<file path="src/rtl/mem_bus_arbiter_pkg.sv">
// Shared definitions for the two-port RAM arbiter: FSM encodings and port indices.
package mem_arb_defs;

  // Requester indices; also the value carried on owner and stored as "last served".
  localparam logic PORT_CPU = 1'b0;
  localparam logic PORT_IO  = 1'b1;

  // Transfer sequencer states, encoding is visible on disp_state.
  typedef enum logic [1:0] {
    ARB_IDLE   = 2'd0,
    ARB_ADDR   = 2'd1,
    ARB_ACCESS = 2'd2,
    ARB_DONE   = 2'd3
  } arb_state_t;

  // Grant picker: a lone request wins outright, a tie goes to the port not served last.
  function automatic logic rr_winner(input logic [1:0] req, input logic last);
    logic gnt;
    gnt = PORT_CPU;
    case (req)
      2'b10:   gnt = PORT_IO;
      2'b11:   gnt = ~last;
      default: gnt = PORT_CPU;
    endcase
    return gnt;
  endfunction

endpackage

</file>
<file path="src/rtl/mem_bus_arbiter_if.sv">
// Bundle of the two requester handshakes plus the single RAM port.
// slave  : the arbiter side (samples requests, drives acks/read data/RAM controls).
// master : the environment side (requesters and the RAM itself).
interface mem_bus_arbiter_if #(
  parameter int word_width = 16,
  parameter int addr_width = 16
);

  // Port 0 (CPU control unit)
  logic                  req0;
  logic                  we0;
  logic [addr_width-1:0] addr0;
  logic [word_width-1:0] wdata0;
  logic                  ack0;
  logic [word_width-1:0] rdata0;

  // Port 1 (IO/DMA engine)
  logic                  req1;
  logic                  we1;
  logic [addr_width-1:0] addr1;
  logic [word_width-1:0] wdata1;
  logic                  ack1;
  logic [word_width-1:0] rdata1;

  // Shared RAM port
  logic [addr_width-1:0] ram_addr;
  logic [word_width-1:0] ram_wdata;
  logic [word_width-1:0] ram_rdata;
  logic                  ram_oe;
  logic                  ram_we;

  modport slave (
    input  req0, we0, addr0, wdata0,
    input  req1, we1, addr1, wdata1,
    input  ram_rdata,
    output ack0, rdata0, ack1, rdata1,
    output ram_addr, ram_wdata, ram_oe, ram_we
  );

  modport master (
    output req0, we0, addr0, wdata0,
    output req1, we1, addr1, wdata1,
    output ram_rdata,
    input  ack0, rdata0, ack1, rdata1,
    input  ram_addr, ram_wdata, ram_oe, ram_we
  );

endinterface

</file>
<file path="src/rtl/mem_bus_arbiter_rr_pick2.sv">
// Combinational 2-way round-robin picker: who gets the RAM next, and whether anyone asked.
module rr_pick2
  import mem_arb_defs::*;
(
  input  logic [1:0] i_req,
  input  logic       i_last,
  output logic       o_gnt,
  output logic       o_valid
);

  // Winner selection; o_gnt is only meaningful while o_valid is high.
  always_comb begin
    o_valid = |i_req;
    o_gnt   = rr_winner(i_req, i_last);
  end

endmodule

</file>
<file path="src/rtl/mem_bus_arbiter.sv">
// Two-port RAM arbiter: one word per grant, sequenced as address phase,
// access phase with programmable wait states, then a one-cycle ack.
//
//  state      | meaning
//  -----------+--------------------------------------------------------------
//  ARB_IDLE   | no transfer; pick a winner and latch its operands
//  ARB_ADDR   | address/data presented to RAM, strobes low, load wait counter
//  ARB_ACCESS | strobes active; count down wait states, capture read data last
//  ARB_DONE   | ack pulse to the owner, remember it for the next tie
module mem_bus_arbiter
  import mem_arb_defs::*;
#(
  parameter int word_width  = 16,
  parameter int addr_width  = 16,
  parameter int wait_states = 1,
  parameter int state_width = 16
) (
  input  logic                   clk,
  input  logic                   rst,
  mem_bus_arbiter_if.slave       bus,
  output logic                   busy,
  output logic                   owner,
  output logic [state_width-1:0] disp_state
);

  // Counter is at least one bit so that wait_states=0 still builds.
  localparam int CNT_W = (wait_states > 0) ? $clog2(wait_states + 1) : 1;

  arb_state_t            r_state;
  arb_state_t            w_state_nxt;

  logic                  r_last;
  logic                  r_owner;
  logic                  r_op_we;
  logic [CNT_W-1:0]      r_cnt;
  logic [addr_width-1:0] r_ram_addr;
  logic [word_width-1:0] r_ram_wdata;
  logic [word_width-1:0] r_rdata0;
  logic [word_width-1:0] r_rdata1;

  logic                  w_pick_gnt;
  logic                  w_pick_valid;
  logic                  w_grant;
  logic                  w_cnt_load;
  logic                  w_cnt_dec;
  logic                  w_rd_capture;
  logic                  w_last_load;
  logic                  w_ram_oe;
  logic                  w_ram_we;
  logic                  w_ack0;
  logic                  w_ack1;
  logic                  w_busy;

  rr_pick2 u_rr_pick2 (
    .i_req   ({bus.req1, bus.req0}),
    .i_last  (r_last),
    .o_gnt   (w_pick_gnt),
    .o_valid (w_pick_valid)
  );

  // State register; synchronous active-low reset abandons any transfer in flight.
  always_ff @(posedge clk) begin
    if (!rst) begin
      r_state <= ARB_IDLE;
    end else begin
      r_state <= w_state_nxt;
    end
  end

  // Next-state and Moore output decode; strobes and acks come straight from the state register.
  always_comb begin
    w_state_nxt  = r_state;
    w_grant      = 1'b0;
    w_cnt_load   = 1'b0;
    w_cnt_dec    = 1'b0;
    w_rd_capture = 1'b0;
    w_last_load  = 1'b0;
    w_ram_oe     = 1'b0;
    w_ram_we     = 1'b0;
    w_ack0       = 1'b0;
    w_ack1       = 1'b0;
    w_busy       = 1'b1;

    case (r_state)
      ARB_IDLE: begin
        w_busy = 1'b0;
        if (w_pick_valid) begin
          w_grant     = 1'b1;
          w_state_nxt = ARB_ADDR;
        end
      end

      ARB_ADDR: begin
        w_cnt_load  = 1'b1;
        w_state_nxt = ARB_ACCESS;
      end

      ARB_ACCESS: begin
        // Reads hold OE for the whole access; writes strobe only once the RAM has had its wait states.
        w_ram_oe = ~r_op_we;
        w_ram_we = r_op_we & (r_cnt == '0);
        if (r_cnt != '0) begin
          w_cnt_dec = 1'b1;
        end else begin
          w_rd_capture = ~r_op_we;
          w_state_nxt  = ARB_DONE;
        end
      end

      ARB_DONE: begin
        w_ack0      = (r_owner == PORT_CPU);
        w_ack1      = (r_owner == PORT_IO);
        w_last_load = 1'b1;
        w_state_nxt = ARB_IDLE;
      end

      default: begin
        // Unreachable with a 2-bit encoding, kept so any corruption falls back quietly.
        w_busy      = 1'b0;
        w_state_nxt = ARB_IDLE;
      end
    endcase
  end

  // Operand latch, wait counter, per-port read data and round-robin memory.
  always_ff @(posedge clk) begin
    if (!rst) begin
      r_last      <= PORT_IO;
      r_owner     <= PORT_CPU;
      r_op_we     <= 1'b0;
      r_cnt       <= '0;
      r_ram_addr  <= '0;
      r_ram_wdata <= '0;
      r_rdata0    <= '0;
      r_rdata1    <= '0;
    end else begin
      if (w_grant) begin
        r_owner     <= w_pick_gnt;
        r_op_we     <= (w_pick_gnt == PORT_IO) ? bus.we1    : bus.we0;
        r_ram_addr  <= (w_pick_gnt == PORT_IO) ? bus.addr1  : bus.addr0;
        r_ram_wdata <= (w_pick_gnt == PORT_IO) ? bus.wdata1 : bus.wdata0;
      end

      if (w_cnt_load) begin
        r_cnt <= CNT_W'(wait_states);
      end else if (w_cnt_dec) begin
        r_cnt <= r_cnt - 1'b1;
      end

      // Only the owner's read register moves; the other port keeps its last word.
      if (w_rd_capture) begin
        if (r_owner == PORT_IO) begin
          r_rdata1 <= bus.ram_rdata;
        end else begin
          r_rdata0 <= bus.ram_rdata;
        end
      end

      if (w_last_load) begin
        r_last <= r_owner;
      end
    end
  end

  assign bus.ack0      = w_ack0;
  assign bus.ack1      = w_ack1;
  assign bus.rdata0    = r_rdata0;
  assign bus.rdata1    = r_rdata1;
  assign bus.ram_addr  = r_ram_addr;
  assign bus.ram_wdata = r_ram_wdata;
  assign bus.ram_oe    = w_ram_oe;
  assign bus.ram_we    = w_ram_we;

  assign busy       = w_busy;
  assign owner      = r_owner;
  assign disp_state = state_width'(r_state);

endmodule

</file>
<file path="src/flat_wrapper.sv">
// flat-port wrapper written by rule: the top's interface ports become plain ports
module mem_bus_arbiter_flat import mem_arb_defs::*;
#(
  parameter int word_width  = 16,
  parameter int addr_width  = 16,
  parameter int wait_states = 1,
  parameter int state_width = 16
)
  (clk, rst, busy, owner, disp_state, bus_req0, bus_we0, bus_addr0, bus_wdata0, bus_req1, bus_we1, bus_addr1, bus_wdata1, bus_ram_rdata, bus_ack0, bus_rdata0, bus_ack1, bus_rdata1, bus_ram_addr, bus_ram_wdata, bus_ram_oe, bus_ram_we);
  mem_bus_arbiter_if #(.word_width(word_width), .addr_width(addr_width)) bus_i ();
  input  logic clk;
  input  logic rst;
  output logic busy;
  output logic owner;
  output logic [state_width-1:0] disp_state;
  input wire logic [$bits(bus_i.req0)-1:0] bus_req0;
  input wire logic [$bits(bus_i.we0)-1:0] bus_we0;
  input wire logic [$bits(bus_i.addr0)-1:0] bus_addr0;
  input wire logic [$bits(bus_i.wdata0)-1:0] bus_wdata0;
  input wire logic [$bits(bus_i.req1)-1:0] bus_req1;
  input wire logic [$bits(bus_i.we1)-1:0] bus_we1;
  input wire logic [$bits(bus_i.addr1)-1:0] bus_addr1;
  input wire logic [$bits(bus_i.wdata1)-1:0] bus_wdata1;
  input wire logic [$bits(bus_i.ram_rdata)-1:0] bus_ram_rdata;
  output wire logic [$bits(bus_i.ack0)-1:0] bus_ack0;
  output wire logic [$bits(bus_i.rdata0)-1:0] bus_rdata0;
  output wire logic [$bits(bus_i.ack1)-1:0] bus_ack1;
  output wire logic [$bits(bus_i.rdata1)-1:0] bus_rdata1;
  output wire logic [$bits(bus_i.ram_addr)-1:0] bus_ram_addr;
  output wire logic [$bits(bus_i.ram_wdata)-1:0] bus_ram_wdata;
  output wire logic [$bits(bus_i.ram_oe)-1:0] bus_ram_oe;
  output wire logic [$bits(bus_i.ram_we)-1:0] bus_ram_we;
  assign bus_i.req0 = bus_req0;
  assign bus_i.we0 = bus_we0;
  assign bus_i.addr0 = bus_addr0;
  assign bus_i.wdata0 = bus_wdata0;
  assign bus_i.req1 = bus_req1;
  assign bus_i.we1 = bus_we1;
  assign bus_i.addr1 = bus_addr1;
  assign bus_i.wdata1 = bus_wdata1;
  assign bus_i.ram_rdata = bus_ram_rdata;
  assign bus_ack0 = bus_i.ack0;
  assign bus_rdata0 = bus_i.rdata0;
  assign bus_ack1 = bus_i.ack1;
  assign bus_rdata1 = bus_i.rdata1;
  assign bus_ram_addr = bus_i.ram_addr;
  assign bus_ram_wdata = bus_i.ram_wdata;
  assign bus_ram_oe = bus_i.ram_oe;
  assign bus_ram_we = bus_i.ram_we;
  mem_bus_arbiter #(.word_width(word_width), .addr_width(addr_width), .wait_states(wait_states), .state_width(state_width)) u_core (.clk(clk), .rst(rst), .bus(bus_i), .busy(busy), .owner(owner), .disp_state(disp_state));
endmodule
</file>
<file path="config.mk">
export PLATFORM = asap7
export DESIGN_NAME = mem_bus_arbiter_flat
export DESIGN_NICKNAME = d
export VERILOG_FILES = /design/src/rtl/mem_bus_arbiter_pkg.sv /design/src/rtl/mem_bus_arbiter_if.sv /design/src/rtl/mem_bus_arbiter_rr_pick2.sv /design/src/rtl/mem_bus_arbiter.sv /design/src/flat_wrapper.sv
export SDC_FILE = /design/constraint.sdc
export NUM_CORES = 1
export LEC_CHECK = 0
export ABC_AREA = 1
export BUFFER_PORTS_ARGS = -buffer_cell BUFx4_ASAP7_75t_R
export CAP_MARGIN = 0
export CORE_MARGIN = 1.2
export CORE_UTILIZATION = 45
export CORNER = WC
export DETAILED_ROUTE_END_ITERATION = 12
export GPL_TIMING_DRIVEN = 0
export PLACE_DENSITY_LB_ADDON = 0.2
export RECOVER_POWER = 50
export SYNTH_ARGS = -nofsm -noshare
export SYNTH_HDL_FRONTEND = slang
export SYNTH_SLANG_ARGS = --single-unit
export TNS_END_PERCENT = 20
</file>
<file path="constraint.sdc">
# times in ps, capacitances in fF
create_clock -name clk -period 410 [get_ports clk]
set_input_delay 0 -clock clk [delete_from_list [all_inputs] [get_ports clk]]
set_output_delay 0 -clock clk [all_outputs]
set_load 0.5 [all_outputs]
</file>
<file path="asap7_excerpts/config.mk">
# From asap7/config.mk (excerpt)
# The design's config.mk overrides what is set with ?=.
export DONT_USE_CELLS          = *x1p*_ASAP7* *xp*_ASAP7*
export DONT_USE_CELLS          += SDF* ICG*
export IO_PLACER_H             ?= M4
export IO_PLACER_V             ?= M5
export PLACE_DENSITY ?= 0.60
export MIN_ROUTING_LAYER       ?= M2
export MIN_CLK_ROUTING_LAYER   ?= M4
export MAX_ROUTING_LAYER       ?= M7
</file>
<file path="asap7_excerpts/tech.lef">
# From asap7/lef/asap7_tech_1x_201209.lef (excerpt)
LAYER M1
  TYPE ROUTING ;
  DIRECTION VERTICAL ;
  PITCH 0.036 ;
  WIDTH 0.018 ;
END M1
LAYER M2
  TYPE ROUTING ;
  DIRECTION HORIZONTAL ;
  WIDTH 0.018 ;
  PITCH 0.045 0.036 ;
END M2
LAYER M3
  TYPE ROUTING ;
  DIRECTION VERTICAL ;
  PITCH 0.036 ;
  WIDTH 0.018 ;
END M3
LAYER M4
  TYPE ROUTING ;
  DIRECTION HORIZONTAL ;
  PITCH 0.048 ;
  WIDTH 0.024 ;
END M4
LAYER M5
  TYPE ROUTING ;
  DIRECTION VERTICAL ;
  PITCH 0.048 ;
  WIDTH 0.024 ;
END M5
LAYER M6
  TYPE ROUTING ;
  DIRECTION HORIZONTAL ;
  PITCH 0.064 ;
  WIDTH 0.032 ;
END M6
LAYER M7
  TYPE ROUTING ;
  DIRECTION VERTICAL ;
  PITCH 0.064 ;
  WIDTH 0.032 ;
  TYPE ROUTING ;
  DIRECTION VERTICAL ;
END M7
# From asap7/lef/asap7sc7p5t_28_R_1x_220121a.lef (excerpt)
SITE asap7sc7p5t
  CLASS CORE ;
  SIZE 0.054 BY 0.270 ;
END asap7sc7p5t
</file>
<file path="asap7_excerpts/setRC.tcl">
# From asap7/setRC.tcl (excerpt)
# Resistance in kohm and capacitance in fF, per um of wire. Final timing uses extracted values instead.
set_layer_rc -layer M2 -resistance 4.62311E-02 -capacitance 1.84542E-01
set_layer_rc -layer M3 -resistance 3.63251E-02 -capacitance 1.53955E-01
set_layer_rc -layer M4 -resistance 2.03083E-02 -capacitance 1.89434E-01
set_layer_rc -layer M5 -resistance 1.93005E-02 -capacitance 1.71593E-01
set_layer_rc -layer M6 -resistance 1.18619E-02 -capacitance 1.76146E-01
set_layer_rc -layer M7 -resistance 1.25311E-02 -capacitance 1.47030E-01
set_wire_rc -signal -resistance 3.23151E-02 -capacitance 1.73323E-01
set_wire_rc -clock -resistance 5.13971E-02 -capacitance 1.44549E-01
</file>
<file path="asap7_excerpts/cells.lib">
/* Parts of the Liberty data used for synthesis and timing (excerpt, values as in the source).
   Cells: for some kinds of gate, the type with the most total area after synthesis of run 1. It
   also covers part of the worst setup path after synthesis of run 1. Delay tables are given for
   some arcs of that path, cut to the rows and columns near its slews and loads. Further tables are
   examples, with their first few index points only. Units and nominal conditions, the same in each
   file, are given once. Other cells, attributes and tables are omitted. */
/* asap7/lib/NLDM/asap7sc7p5t_AO_RVT_SS_nldm_211120.lib.gz */
library (asap7sc7p5t_AO_RVT_SS_nldm_211120) {
  delay_model : table_lookup;
  capacitive_load_unit (1,ff);
  leakage_power_unit : "1pW";
  time_unit : "1ps";
  voltage_unit : "1V";
  input_threshold_pct_fall : 50;
  input_threshold_pct_rise : 50;
  nom_temperature : 100;
  nom_voltage : 0.63;
  output_threshold_pct_fall : 50;
  output_threshold_pct_rise : 50;
  slew_lower_threshold_pct_fall : 10;
  slew_lower_threshold_pct_rise : 10;
  slew_upper_threshold_pct_fall : 90;
  slew_upper_threshold_pct_rise : 90;
  operating_conditions (PVT_0P63V_100C) {
    process : 1;
    temperature : 100;
    voltage : 0.63;
  }
  lu_table_template (delay_template_7x7_x1) {
    variable_1 : input_net_transition;
    variable_2 : total_output_net_capacitance;
  }
  cell (AOI21x1_ASAP7_75t_R) {
    area : 0.11664;
    leakage_power () {
      value : 1808.77;
    }
    pin (Y) {
      direction : output;
      function : "(!A1 * !B) + (!A2 * !B)";
      timing () {
        related_pin : "A1";
        timing_sense : negative_unate;
        timing_type : combinational;
        cell_rise (delay_template_7x7_x1) {
          index_1 ("20, 40");
          index_2 ("0.36, 0.72");
          values ( \
            "15.4834, 18.0804", \
            "18.338, 21.5428" \
          );
        }
      }
    }
    pin (A1) {
      direction : input;
      capacitance : 1.02945;
    }
    pin (A2) {
      direction : input;
      capacitance : 0.885352;
    }
    pin (B) {
      direction : input;
      capacitance : 1.06635;
    }
  }
}
/* asap7/lib/NLDM/asap7sc7p5t_INVBUF_RVT_SS_nldm_220122.lib.gz */
library (asap7sc7p5t_INVBUF_RVT_SS_nldm_211120) {
  lu_table_template (delay_template_7x7_x1) {
    variable_1 : input_net_transition;
    variable_2 : total_output_net_capacitance;
  }
  cell (BUFx6f_ASAP7_75t_R) {
    area : 0.1458;
    pin (Y) {
      direction : output;
      function : "A";
      timing () {
        related_pin : "A";
        timing_sense : positive_unate;
        timing_type : combinational;
        cell_rise (delay_template_7x7_x1) {
          index_1 ("80, 160");
          index_2 ("5.76, 11.52");
          values ( \
            "45.89, 52.7456", \
            "59.2984, 66.3618" \
          );
        }
      }
    }
    pin (A) {
      direction : input;
      capacitance : 1.11924;
    }
  }
  cell (INVx1_ASAP7_75t_R) {
    area : 0.04374;
    leakage_power () {
      value : 707.158;
    }
    pin (Y) {
      direction : output;
      function : "!A";
    }
    pin (A) {
      direction : input;
      capacitance : 0.578766;
    }
  }
  cell (INVx2_ASAP7_75t_R) {
    area : 0.05832;
    pin (Y) {
      direction : output;
      function : "!A";
      timing () {
        related_pin : "A";
        timing_sense : negative_unate;
        timing_type : combinational;
        cell_rise (delay_template_7x7_x1) {
          index_1 ("20, 40, 80");
          index_2 ("1.44, 2.88");
          values ( \
            "14.43, 19.3887", \
            "19.1038, 26.0429", \
            "25.2373, 34.8508" \
          );
        }
      }
    }
    pin (A) {
      direction : input;
      capacitance : 1.10936;
    }
  }
}
/* asap7/lib/NLDM/asap7sc7p5t_OA_RVT_SS_nldm_211120.lib.gz */
library (asap7sc7p5t_OA_RVT_SS_nldm_211120) {
  lu_table_template (delay_template_7x7_x1) {
    variable_1 : input_net_transition;
    variable_2 : total_output_net_capacitance;
  }
  power_lut_template (power_template_7x7_x1) {
    variable_1 : input_transition_time;
    variable_2 : total_output_net_capacitance;
  }
  cell (OAI21x1_ASAP7_75t_R) {
    area : 0.11664;
    leakage_power () {
      value : 1909.21;
    }
    pin (Y) {
      direction : output;
      function : "(!A1 * !A2) + (!B)";
      timing () {
        related_pin : "A2";
        timing_sense : negative_unate;
        timing_type : combinational;
        cell_fall (delay_template_7x7_x1) {
          index_1 ("20, 40");
          index_2 ("0.72, 1.44");
          values ( \
            "14.9205, 18.25", \
            "18.8855, 22.7291" \
          );
        }
      }
      internal_power () {
        related_pin : "B";
        when : "(!A1 * A2)";
        rise_power (power_template_7x7_x1) {
          index_1 ("5, 10");
          index_2 ("0.72, 1.44, 2.88");
          values ( \
            "0.260313, 0.26357, 0.266428", \
            "0.255686, 0.258936, 0.263544" \
          );
        }
      }
    }
    pin (A1) {
      direction : input;
      capacitance : 1.02824;
    }
    pin (A2) {
      direction : input;
      capacitance : 0.874367;
    }
    pin (B) {
      direction : input;
      capacitance : 1.16756;
    }
  }
}
/* asap7/lib/NLDM/asap7sc7p5t_SEQ_RVT_SS_nldm_220123.lib */
library (asap7sc7p5t_SEQ_RVT_SS_nldm_220123) {
  lu_table_template (delay_template_7x7) {
    variable_1 : input_net_transition;
    variable_2 : total_output_net_capacitance;
  }
  power_lut_template (passive_power_template_7x1) {
    variable_1 : input_transition_time;
  }
  cell (DFFHQNx1_ASAP7_75t_R) {
    area : 0.2916;
    leakage_power () {
      value : 3148.24;
    }
    pin (QN) {
      direction : output;
      function : "IQN";
      timing () {
        related_pin : "CLK";
        timing_sense : non_unate;
        timing_type : rising_edge;
        cell_fall (delay_template_7x7) {
          index_1 ("5, 10, 20");
          index_2 ("2.88, 5.76");
          values ( \
            "90.3294, 109.369", \
            "92.1511, 111.196", \
            "95.7604, 114.813" \
          );
        }
      }
    }
    pin (CLK) {
      direction : input;
      capacitance : 0.446638;
      internal_power () {
        when : "(!D * !QN)";
        fall_power (passive_power_template_7x1) {
          index_1 ("5, 10");
          values ( \
            "0.451302, 0.449199" \
          );
        }
      }
    }
    pin (D) {
      direction : input;
      capacitance : 0.524726;
    }
    ff (IQN,IQNN) {
      clocked_on : "CLK";
      next_state : "!D";
    }
  }
}
/* asap7/lib/NLDM/asap7sc7p5t_SIMPLE_RVT_SS_nldm_211120.lib.gz */
library (asap7sc7p5t_SIMPLE_RVT_SS_nldm_211120) {
  lu_table_template (delay_template_7x7_x1) {
    variable_1 : input_net_transition;
    variable_2 : total_output_net_capacitance;
  }
  cell (NAND2x1_ASAP7_75t_R) {
    area : 0.08748;
    pin (Y) {
      direction : output;
      function : "(!A) + (!B)";
      timing () {
        related_pin : "A";
        timing_sense : negative_unate;
        timing_type : combinational;
        cell_rise (delay_template_7x7_x1) {
          index_1 ("10, 20, 40");
          index_2 ("2.88, 5.76");
          values ( \
            "30.9931, 49.4975", \
            "34.5319, 53.1347", \
            "42.1174, 60.3528" \
          );
        }
      }
    }
    pin (A) {
      direction : input;
      capacitance : 0.924899;
    }
    pin (B) {
      direction : input;
      capacitance : 0.924444;
    }
  }
  cell (NOR2x1_ASAP7_75t_R) {
    area : 0.08748;
    pin (Y) {
      direction : output;
      function : "(!A * !B)";
      timing () {
        related_pin : "B";
        timing_sense : negative_unate;
        timing_type : combinational;
        cell_fall (delay_template_7x7_x1) {
          index_1 ("10, 20, 40, 80");
          index_2 ("1.44, 2.88");
          values ( \
            "15.5936, 22.746", \
            "19.281, 26.4083", \
            "25.8017, 33.9297", \
            "35.2207, 46.3748" \
          );
        }
      }
    }
    pin (A) {
      direction : input;
      capacitance : 0.940205;
    }
    pin (B) {
      direction : input;
      capacitance : 0.955654;
    }
  }
}
</file>
=== The excerpt's cells in the synthesized netlist of run 1 ===
{| class="wikitable"
|+ Cells by type
! cell type !! count !! area (sq um)
|-
| DFFHQNx1 || 70 || 20.412
|-
| OAI21x1 || 99 || 11.547
|-
| AOI21x1 || 66 || 7.698
|-
| INVx1 || 136 || 5.949
|-
| NAND2x1 || 37 || 3.237
|-
| BUFx6f || 4 || 0.583
|-
| NOR2x1 || 6 || 0.525
|-
| INVx2 || 3 || 0.175
|-
| other types (14) || 89 || 10.498
|-
| all cells || 510 || 60.624
|}

=== Slew, load and delay along the worst setup path after synthesis of run 1 ===
No wires, ideal clock.

* Kind: reg2reg
* Launch clock arrival: 0.0 ps

{| class="wikitable"
|+ Arc by arc
! cell type !! timing arc !! transitions !! slew at the input (ps) !! load capacitance (fF) !! cell delay (ps) !! output arrival (ps)
|-
| DFFHQNx1 || CLK->QN || rise->fall || 0.0 || 5.29 || 104.4 || 104.4
|-
| INVx2 || A->Y || fall->rise || 77.3 || 2.38 || 31.0 || 135.4
|-
| NOR2x1 || B->Y || rise->fall || 37.6 || 1.44 || 25.0 || 160.4
|-
| NAND2x1 || A->Y || fall->rise || 37.7 || 5.11 || 55.4 || 215.8
|-
| BUFx6f || A->Y || rise->rise || 84.6 || 8.74 || 50.2 || 266.0
|-
| OAI21x1 || A2->Y || rise->fall || 29.0 || 1.03 || 18.2 || 284.2
|-
| AOI21x1 || A1->Y || fall->rise || 26.7 || 0.52 || 17.7 || 302.0
|}

* Data arrival time: 302.0 ps
* Required time: 380.1 ps
* Slack: 78.2 ps

==> metrics.yaml, run 1 <==
num_rows: 42
p_leak_nw: 1250
layout-drive-gt1-share_pct: 46.0
skew_ps: 5.92
vias: 5301
slew_headroom_pct: 55.0
ff_latch_area_um2: 20.4
worst_slack_ps: 24.6
final.period_utilization_pct: 94.0
dp.cells: 764
dp_hpwl_um: 1090
timing.final.crit_period_ps: 385
area_growth_pct: 55.0
crit_arrival_ps: 385
first_global_vias: 5476
ir_drop_mv: 2.60
worstSkewPairLatency_ps: 92
cts.root.buffer_cell: "BUFx4"
htree_levels: 3
syn_area_per_cell_um2: 0.119
clkTransAtPathRegs_ps: 33
numPortBuffers: 157
tightest_slew_ps: 144
clockBufferDepth: 2
diodes: 0
cpPeakStageDelay_ps: 108
hp-class: "input port to register"
crit_type: "register to output port"
grt_max_degree: 17
numCtsBuffers: 9
synth_area_leaders: "DFFHQNx1 (34%), OAI21x1 (19%), AOI21x1 (13%), INVx1 (9.8%), NAND3x1 (8.5%)"
setup_viol: 0
post_synth_num_cell_types: 22
start_kind: "register"
fin_util_pct: 71.7
cts_tree: "done"
ant_nets: 0
fillers: 640
slew_viol_final: 0
initial_core_util_pct: 46.3
grt_pass1_wl_um: 2470
viasPerCell: 5.60
drtIter0Drc: 48
grt_overflow: 0
p_per_area_nw_per_um2: 5180
hold_viol: 0
wirelength_um: 1560
synth_top_area_cell: "DFFHQNx1"
total_power_w: 0.000487
track_usage_pct: 9.86
clock_sinks: 70
synthCells: 510
outcome: "complete, no violations"
worst-endpoint-required_ps: 410
die_w_um: 14.0
syn_area_um2: 60.6
multi_input_area_um2: 29.4
fmax_mhz: 2590
ios: 172
die_area_um2: 196
die_h_um: 14.0
post_drt_wl_per_cell_um: 1.64
ys_warn_count: 1
tns_ps: 0
final_nets: 944
pre_cts_ws_ps: 55.5
synth_top_area_share_pct: 33.7
first_pass_iters: 4
synth_seq_area_share_pct: 33.7
cpMaxStageDelayCell: "DFFHQNx1"
core_area_um2: 131
end_kind: "output port"
layoutNonFillerInstCount: 947
drc: 0
gp_congestion: 0.563
rsz0062_at_grt: "false"
cap_viol_max_count: 0
ys_ff_latch: 70
worstPathCellList: "INVx1 -> NAND2x1 -> NOR2x1 -> BUFx4"
worst-path-max-fanout: 5
## per-layer routing
metal	part of all wire [%]	routed length (µm)	vias up	global-route usage, %
M1	-	-	2232	-
M2	34	531	2652	18.9
M3	47	733	306	19.4
M4	11	168	109	4.78
M5	7.9	123	2	5.50
M6	0	0	0	0
M7	0	0	-	0
## flip-flops by register name (all words and copies together), names as in the netlist
register and count:
u_core.bus.ram_addr 16, u_core.bus.ram_wdata 16, u_core.r_state 2, u_core.r_last 1
u_core.r_cnt 1, u_core.bus.rdata0 16, u_core.bus.rdata1 16, u_core.owner 1
u_core.r_op_we 1
## power by group
group	internal, W	switching [W]	leakage [nW]	total (W)
clock	0.0000780	0.0000562	39.8	0.000134
sequential	0.000179	0.00000458	189	0.000183
combinational	0.0000862	0.0000822	1020	0.000169
total	0.000343	0.000143	1250	0.000487
## worst max-delay path, delay by kind of cell (launching register included)
kind | cells | cell delay (ps)
flops | 1 | 108
simple gates | 2 | 86
buf+inv | 2 | 98
## metrics by stage
step / hold WS (ps) / area [µm²]
global placement: 54.1 / 79.7
finish: 3.16 / 94.0
floorplan: 14.3 / 61.2
global route: 1.05 / 94.0
detailed placement: 54.5 / 79.7
CTS: -5.69 / 93.2
## layout by cell type, fill, tap and decap left out, types with 14 or more instances in the layout
master,n
TIELOx1,14
AOI21x1,66
OAI21x1,99
BUFx2,199
BUFx4,166
DFFHQNx1,70
INVx1,138
NAND3x1,32
NAND2x1,37
## path summary, 6_finish.rpt
path                         start  cells past startpoint  slack [ps]                endpoint
min reg2reg  u_core.bus.rdata0[12]                      3          93   u_core.bus.rdata0[12]
max reg2reg      u_core.r_state[0]                      6          29   u_core.bus.rdata0[13]
min                   bus_addr0[1]                      6           3  u_core.bus.ram_addr[1]
max              u_core.r_state[1]                      4          25                bus_ack1
## logic make-up (layout without fill, tap and decap cells)
| kind of cell | Yosys count | count (layout) | synth area share (%) |
|---|---|---|---|
| buf+inv | 187 | 527 | 17.7 |
| compound gates | 168 | 168 | 32.3 |
| simple gates | 84 | 84 | 16.3 |
| flops | 70 | 70 | 33.7 |
| other cells | 1 | 14 | 0.0722 |
## cell usage after synthesis (all sizes together)
master	count
NOR2	8
NAND2	38
AND3	3
OA211	1
OR3	1
NAND3	32
OA21	2
AOI21	66
DFFHQN	70
BUF	48
TIELO	1
INV	139
OAI21	99
AND2	2
## what timing repair did
action / 4_1_cts / 5_1_grt
hold buffers: 157 / 11
endpoints found under the hold margin: 69 / 11
resized for setup: 0 / 0
setup buffers: 0 / 0
setup endpoints to repair: 1 / 0
## area by class of cell
cell class                 instances  share of cell area, %
tap                               84                   2.61
timing repair buffer             325                   30.1
buffer                            47                   4.84
clock buffer                      16                   2.33
tie                               14                  0.651
inverter                         139                   6.48
sequential                        70                   21.7
multi-input combinational        252                   31.3
Power figures use the tool's default switching activity.
==> run 2, diff against run 1 <==
- clock period: 410 -> 360 ps (I/O delays scaled with it)
==> metrics.yaml, run 2 (synthesis results as in run 1) <==
outcome: "complete, no violations"
start_kind: "register"
worst_slack_ps: 2.25
die_h_um: 14.0
hold_viol: 0
rsz0062_at_grt: "true"
slew_headroom_pct: 65.4
final_nets: 949
cts.root.buffer_cell: "BUFx4"
hold_path_depth: 5
clock_sinks: 70
numCtsBuffers: 9
diodes: 0
ios: 172
cap_viol_max_count: 0
final.period_utilization_pct: 99.4
final_cell_mix: "BUFx2 (199), BUFx4 (165), INVx1 (136)"
first_pass_iters: 4
grt_max_degree: 12
gp_congestion: 0.563
reg2reg_to: "u_core.bus.rdata0[5]"
htree_levels: 3
post_drt_wl_per_cell_um: 1.66
core_area_um2: 131
area_growth_pct: 56.3
die_w_um: 14.0
end_kind: "register"
worst-endpoint-required_ps: 428
track_usage_pct: 10.0
drc: 0
ant_nets: 0
total_power_w: 0.000554
worstSkewPairLatency_ps: 92
setup_viol: 0
drtIter0Drc: 42
reg2reg_from: "u_core.r_state[0]"
grt_pass1_wl_um: 2510
crit_type: "register to register"
worst-path-max-fanout: 10
clockBufferDepth: 2
place_area_um2: 79.7
cts_tree: "done"
vias: 5339
numPortBuffers: 157
critPathLaunch: "u_core.r_state[0]"
dp_hpwl_um: 1090
first_global_vias: 5464
num_rows: 42
layoutNonFillerInstCount: 952
skew_ps: 6.18
ir_drop_mv: 3.11
design_area_um2: 94.8
die_area_um2: 196
reg2reg_depth: 6
crit_arrival_ps: 426
clkTransAtPathRegs_ps: 35
slew_viol_final: 0
tightest_slew_ps: 111
viasPerCell: 5.61
layout-drive-gt1-share_pct: 46.7
initial_core_util_pct: 46.3
dp.cells: 764
final_common_cell: "BUFx2"
fillers: 622
fmax_mhz: 2800
p_per_area_nw_per_um2: 5840
timing.final.crit_period_ps: 358
reg2reg_slack_ps: 2
hp-class: "input port to register"
p_leak_nw: 1260
grt_overflow: 0
pre_cts_ws_ps: 5.48
wirelength_um: 1580
worstSetupEndpoint: "u_core.bus.rdata0[5]"
run 2: critical path, cell delays in order, from the launching register on:
cell,delay (ps)
DFFHQNx1,114
INVx2,37
NOR2x1,29
NAND2x1,58
BUFx6f,55
OAI21x1,20
AOI21x1,19
run 2: cell type report:
type / instances / area, µm² / share of cell area (%)
Tap cell: 84 / 2.45 / 2.58
Sequential cell: 70 / 20.4 / 21.5
Inverter: 139 / 6.17 / 6.51
Timing Repair Buffer: 329 / 28.6 / 30.2
Multi-Input combinational cell: 252 / 29.5 / 31.1
Buffer: 48 / 4.88 / 5.15
Tie cell: 14 / 0.612 / 0.646
Clock buffer: 16 / 2.19 / 2.31
run 2: per-stage QoR:
step | TNS [ps] | hold slack, ps | util (%)
2_1_floorplan | 0 | 14.3 | -
3_3_place_gp | 0 | 54.1 | 60.8
3_5_place_dp | 0 | 54.5 | 60.8
4_1_cts | 0 | -7.25 | 71.5
5_1_grt | -236 | 0.831 | 72.3
6_report | 0 | 6.33 | 72.3
run 2: power breakdown:
part / internal [W] / switching [W]
combinational: 0.0000972 / 0.0000941
sequential: 0.000203 / 0.00000485
clock: 0.0000889 / 0.0000641
total: 0.000389 / 0.000163
run 2: how the worst min path moves through the flow:
stage | start | endpoint | slack [ps]
global route | bus_addr1[10] | u_core.bus.ram_addr[10] | 0.8
floorplan | bus_wdata1[6] | u_core.bus.ram_wdata[6] | 14
detailed placement | bus_addr1[13] | u_core.bus.ram_addr[13] | 54
CTS | bus_addr0[15] | u_core.bus.ram_addr[15] | -7
global placement | bus_wdata1[12] | u_core.bus.ram_wdata[12] | 54
finish | bus_addr1[6] | u_core.bus.ram_addr[6] | 6
run 2: repair_timing:
item / in CTS / in global routing
hold buffers: 157 / 12
setup buffers: 2 / 1
endpoints found under the setup margin: 33 / 43
pin swaps: 0 / 1
resized for setup: 6 / 7
hold endpoints to repair: 69 / 12
run 2: metal layers:
layer / share of wire (%) / routed length [µm] / GRT usage [%]
M5: 7.4 / 116 / 5.67
M6: 0 / 0 / 0
M3: 48 / 753 / 19.4
M4: 10 / 158 / 4.82
M2: 35 / 550 / 19.5
M7: 0 / 0 / 0
==> run 3, diff against run 2 <==
- CAP_MARGIN: 0 -> default
- CELL_PAD_IN_SITES_DETAIL_PLACEMENT: default -> 1
- CELL_PAD_IN_SITES_GLOBAL_PLACEMENT: default -> 2
- CORE_UTILIZATION: 45 -> 31
- RECOVER_POWER: 50 -> 25
==> metrics.yaml, run 3 (synthesis results as in run 1) <==
outcome: "complete, no violations"
dp_hpwl_um: 1250
htree_levels: 3
final_common_cell: "BUFx2"
tns_ps: 0
worst_slack_ps: 17.2
clockBufferDepth: 2
pre_cts_ws_ps: -2.64
swShare_pct: 29.4
first_pass_iters: 2
skew_ps: 6.25
ios: 172
end_kind: "register"
hp-class: "input port to register"
internal_power_w: 0.000413
timing.final.crit_period_ps: 343
wirelength_um: 1780
tightest_slew_ps: 111
hold_viol: 0
final.period_utilization_pct: 95.2
layoutNonFillerInstCount: 981
crit_arrival_ps: 413
area_growth_pct: 59.7
initial_core_util_pct: 31.6
grt_overflow: 0
clock_sinks: 70
pwr-share-seq_pct: 35.4
grt_pass1_wl_um: 2770
die_h_um: 16.4
cpMaxStageDelayCell: "DFFHQNx1"
track_usage_pct: 8.17
ant_nets: 0
start_kind: "register"
critPathMostFrequentCell: "BUFx6f"
m2_length_um: 645
diodes: 0
power_switching_w: 0.000172
setup_viol: 0
worstPathCellList: "BUFx2 -> NAND2x2 -> NOR2x2 -> BUFx6f -> BUFx6f -> OAI21x1 -> AOI21x1"
gp_congestion: 0.540
die_area_um2: 268
fmax_mhz: 2920
numPortBuffers: 157
worstSkewPairLatency_ps: 92
wl_m3_um: 857
critPathTopFamily: "buffers and inverters"
worst-path-max-fanout: 10
slew_headroom_pct: 65.3
vias: 5437
cap_viol_max_count: 0
cts.root.buffer_cell: "BUFx4"
numCtsBuffers: 9
m4_length_um: 178
layout-drive-gt1-share_pct: 47.6
power_frac_comb_pct: 33.0
viasPerCell: 5.54
drc: 0
p_clk_share_pct: 31.6
first_global_vias: 5712
slew_viol_final: 0
p_leak_nw: 1290
die_w_um: 16.4
rsz0062_at_grt: "false"
cpPeakStageDelay_ps: 97
grt_max_degree: 14
final_cell_mix: "BUFx2 (211), BUFx4 (166), INVx1 (136)"
dp.cells: 782
core_area_um2: 192
p_per_area_nw_per_um2: 6070
worst-endpoint-required_ps: 431
post_drt_wl_per_cell_um: 1.81
ir_drop_mv: 2.89
clkTransAtPathRegs_ps: 37
cts_tree: "done"
num_rows: 51
crit_type: "register to register"
reg2reg_slack_ps: 17
cp.buffers_inverters: 3
drtIter0Drc: 59
final_nets: 960
[run 3: cell count changes in the layout (fill, tap and decap cells not counted), sizes merged]
| cell | change |
|---|---|
| BUF | +8 |
| INV | +3 |
[run 3: layer usage]
layer | vias up | share of wire (%) | GRT usage (%)
M1 | 2264 | - | -
M2 | 2819 | 36 | 16.2
M3 | 254 | 48 | 16.6
M4 | 100 | 10 | 4.00
M5 | 0 | 5.5 | 3.09
M6 | 0 | 0 | 0
M7 | - | 0 | 0
[run 3: power groups by stage]
stage               registers, W  logic, W  clock network [W]
finish                  0.000208  0.000194           0.000185
floorplan               0.000215  0.000103                  0
global route            0.000208  0.000206           0.000194
detailed placement      0.000216  0.000164                  0
global placement        0.000216  0.000163                  0
CTS                     0.000208  0.000190           0.000188
[run 3: final cells by class]
class | instances | area (µm²)
Buffer | 48 | 4.96
Tap cell | 102 | 2.97
Sequential cell | 70 | 20.4
Fill cell | 1467 | 95.0
Tie cell | 14 | 0.612
Clock buffer | 13 | 2.43
Inverter | 139 | 6.17
Clock inverter | 3 | 0.277
Multi-Input combinational cell | 252 | 29.6
Timing Repair Buffer | 340 | 29.4
[run 3: repair_timing]
item,CTS,global route
gates resized for setup,6,10
setup buffers,4,0
setup endpoints to repair,35,19
hold buffers,161,18
endpoints found under the hold margin,69,14
[run 3: per-stage QoR]
step	hold WS [ps]	area, µm²	power (W)	util [%]
after detailed placement	55.1	80.2	0.000380	41.8
after CTS	-32.2	95.2	0.000586	49.6
after global placement	54.3	80.2	0.000379	41.8
after floorplan	14.3	61.2	0.000318	-
final	4.77	96.8	0.000587	50.5
after global routing	0.228	96.8	0.000608	50.5
[run 3: worst paths after layout]
kind	startpoint	end	cells after the start
worst max-delay path	u_core.r_state[1]	u_core.bus.ram_addr[13]	7
worst min-delay path	bus_addr1[6]	u_core.bus.ram_addr[6]	5
worst max register to register	u_core.r_state[1]	u_core.bus.ram_addr[13]	7
worst min register to register	u_core.bus.rdata0[10]	u_core.bus.rdata0[10]	3
[run 3: worst min-delay path, cell delays in order]
cell and delay, ps:
BUFx2 24, BUFx4 37, BUFx2 29, NAND2x1 18
AOI21x1 15
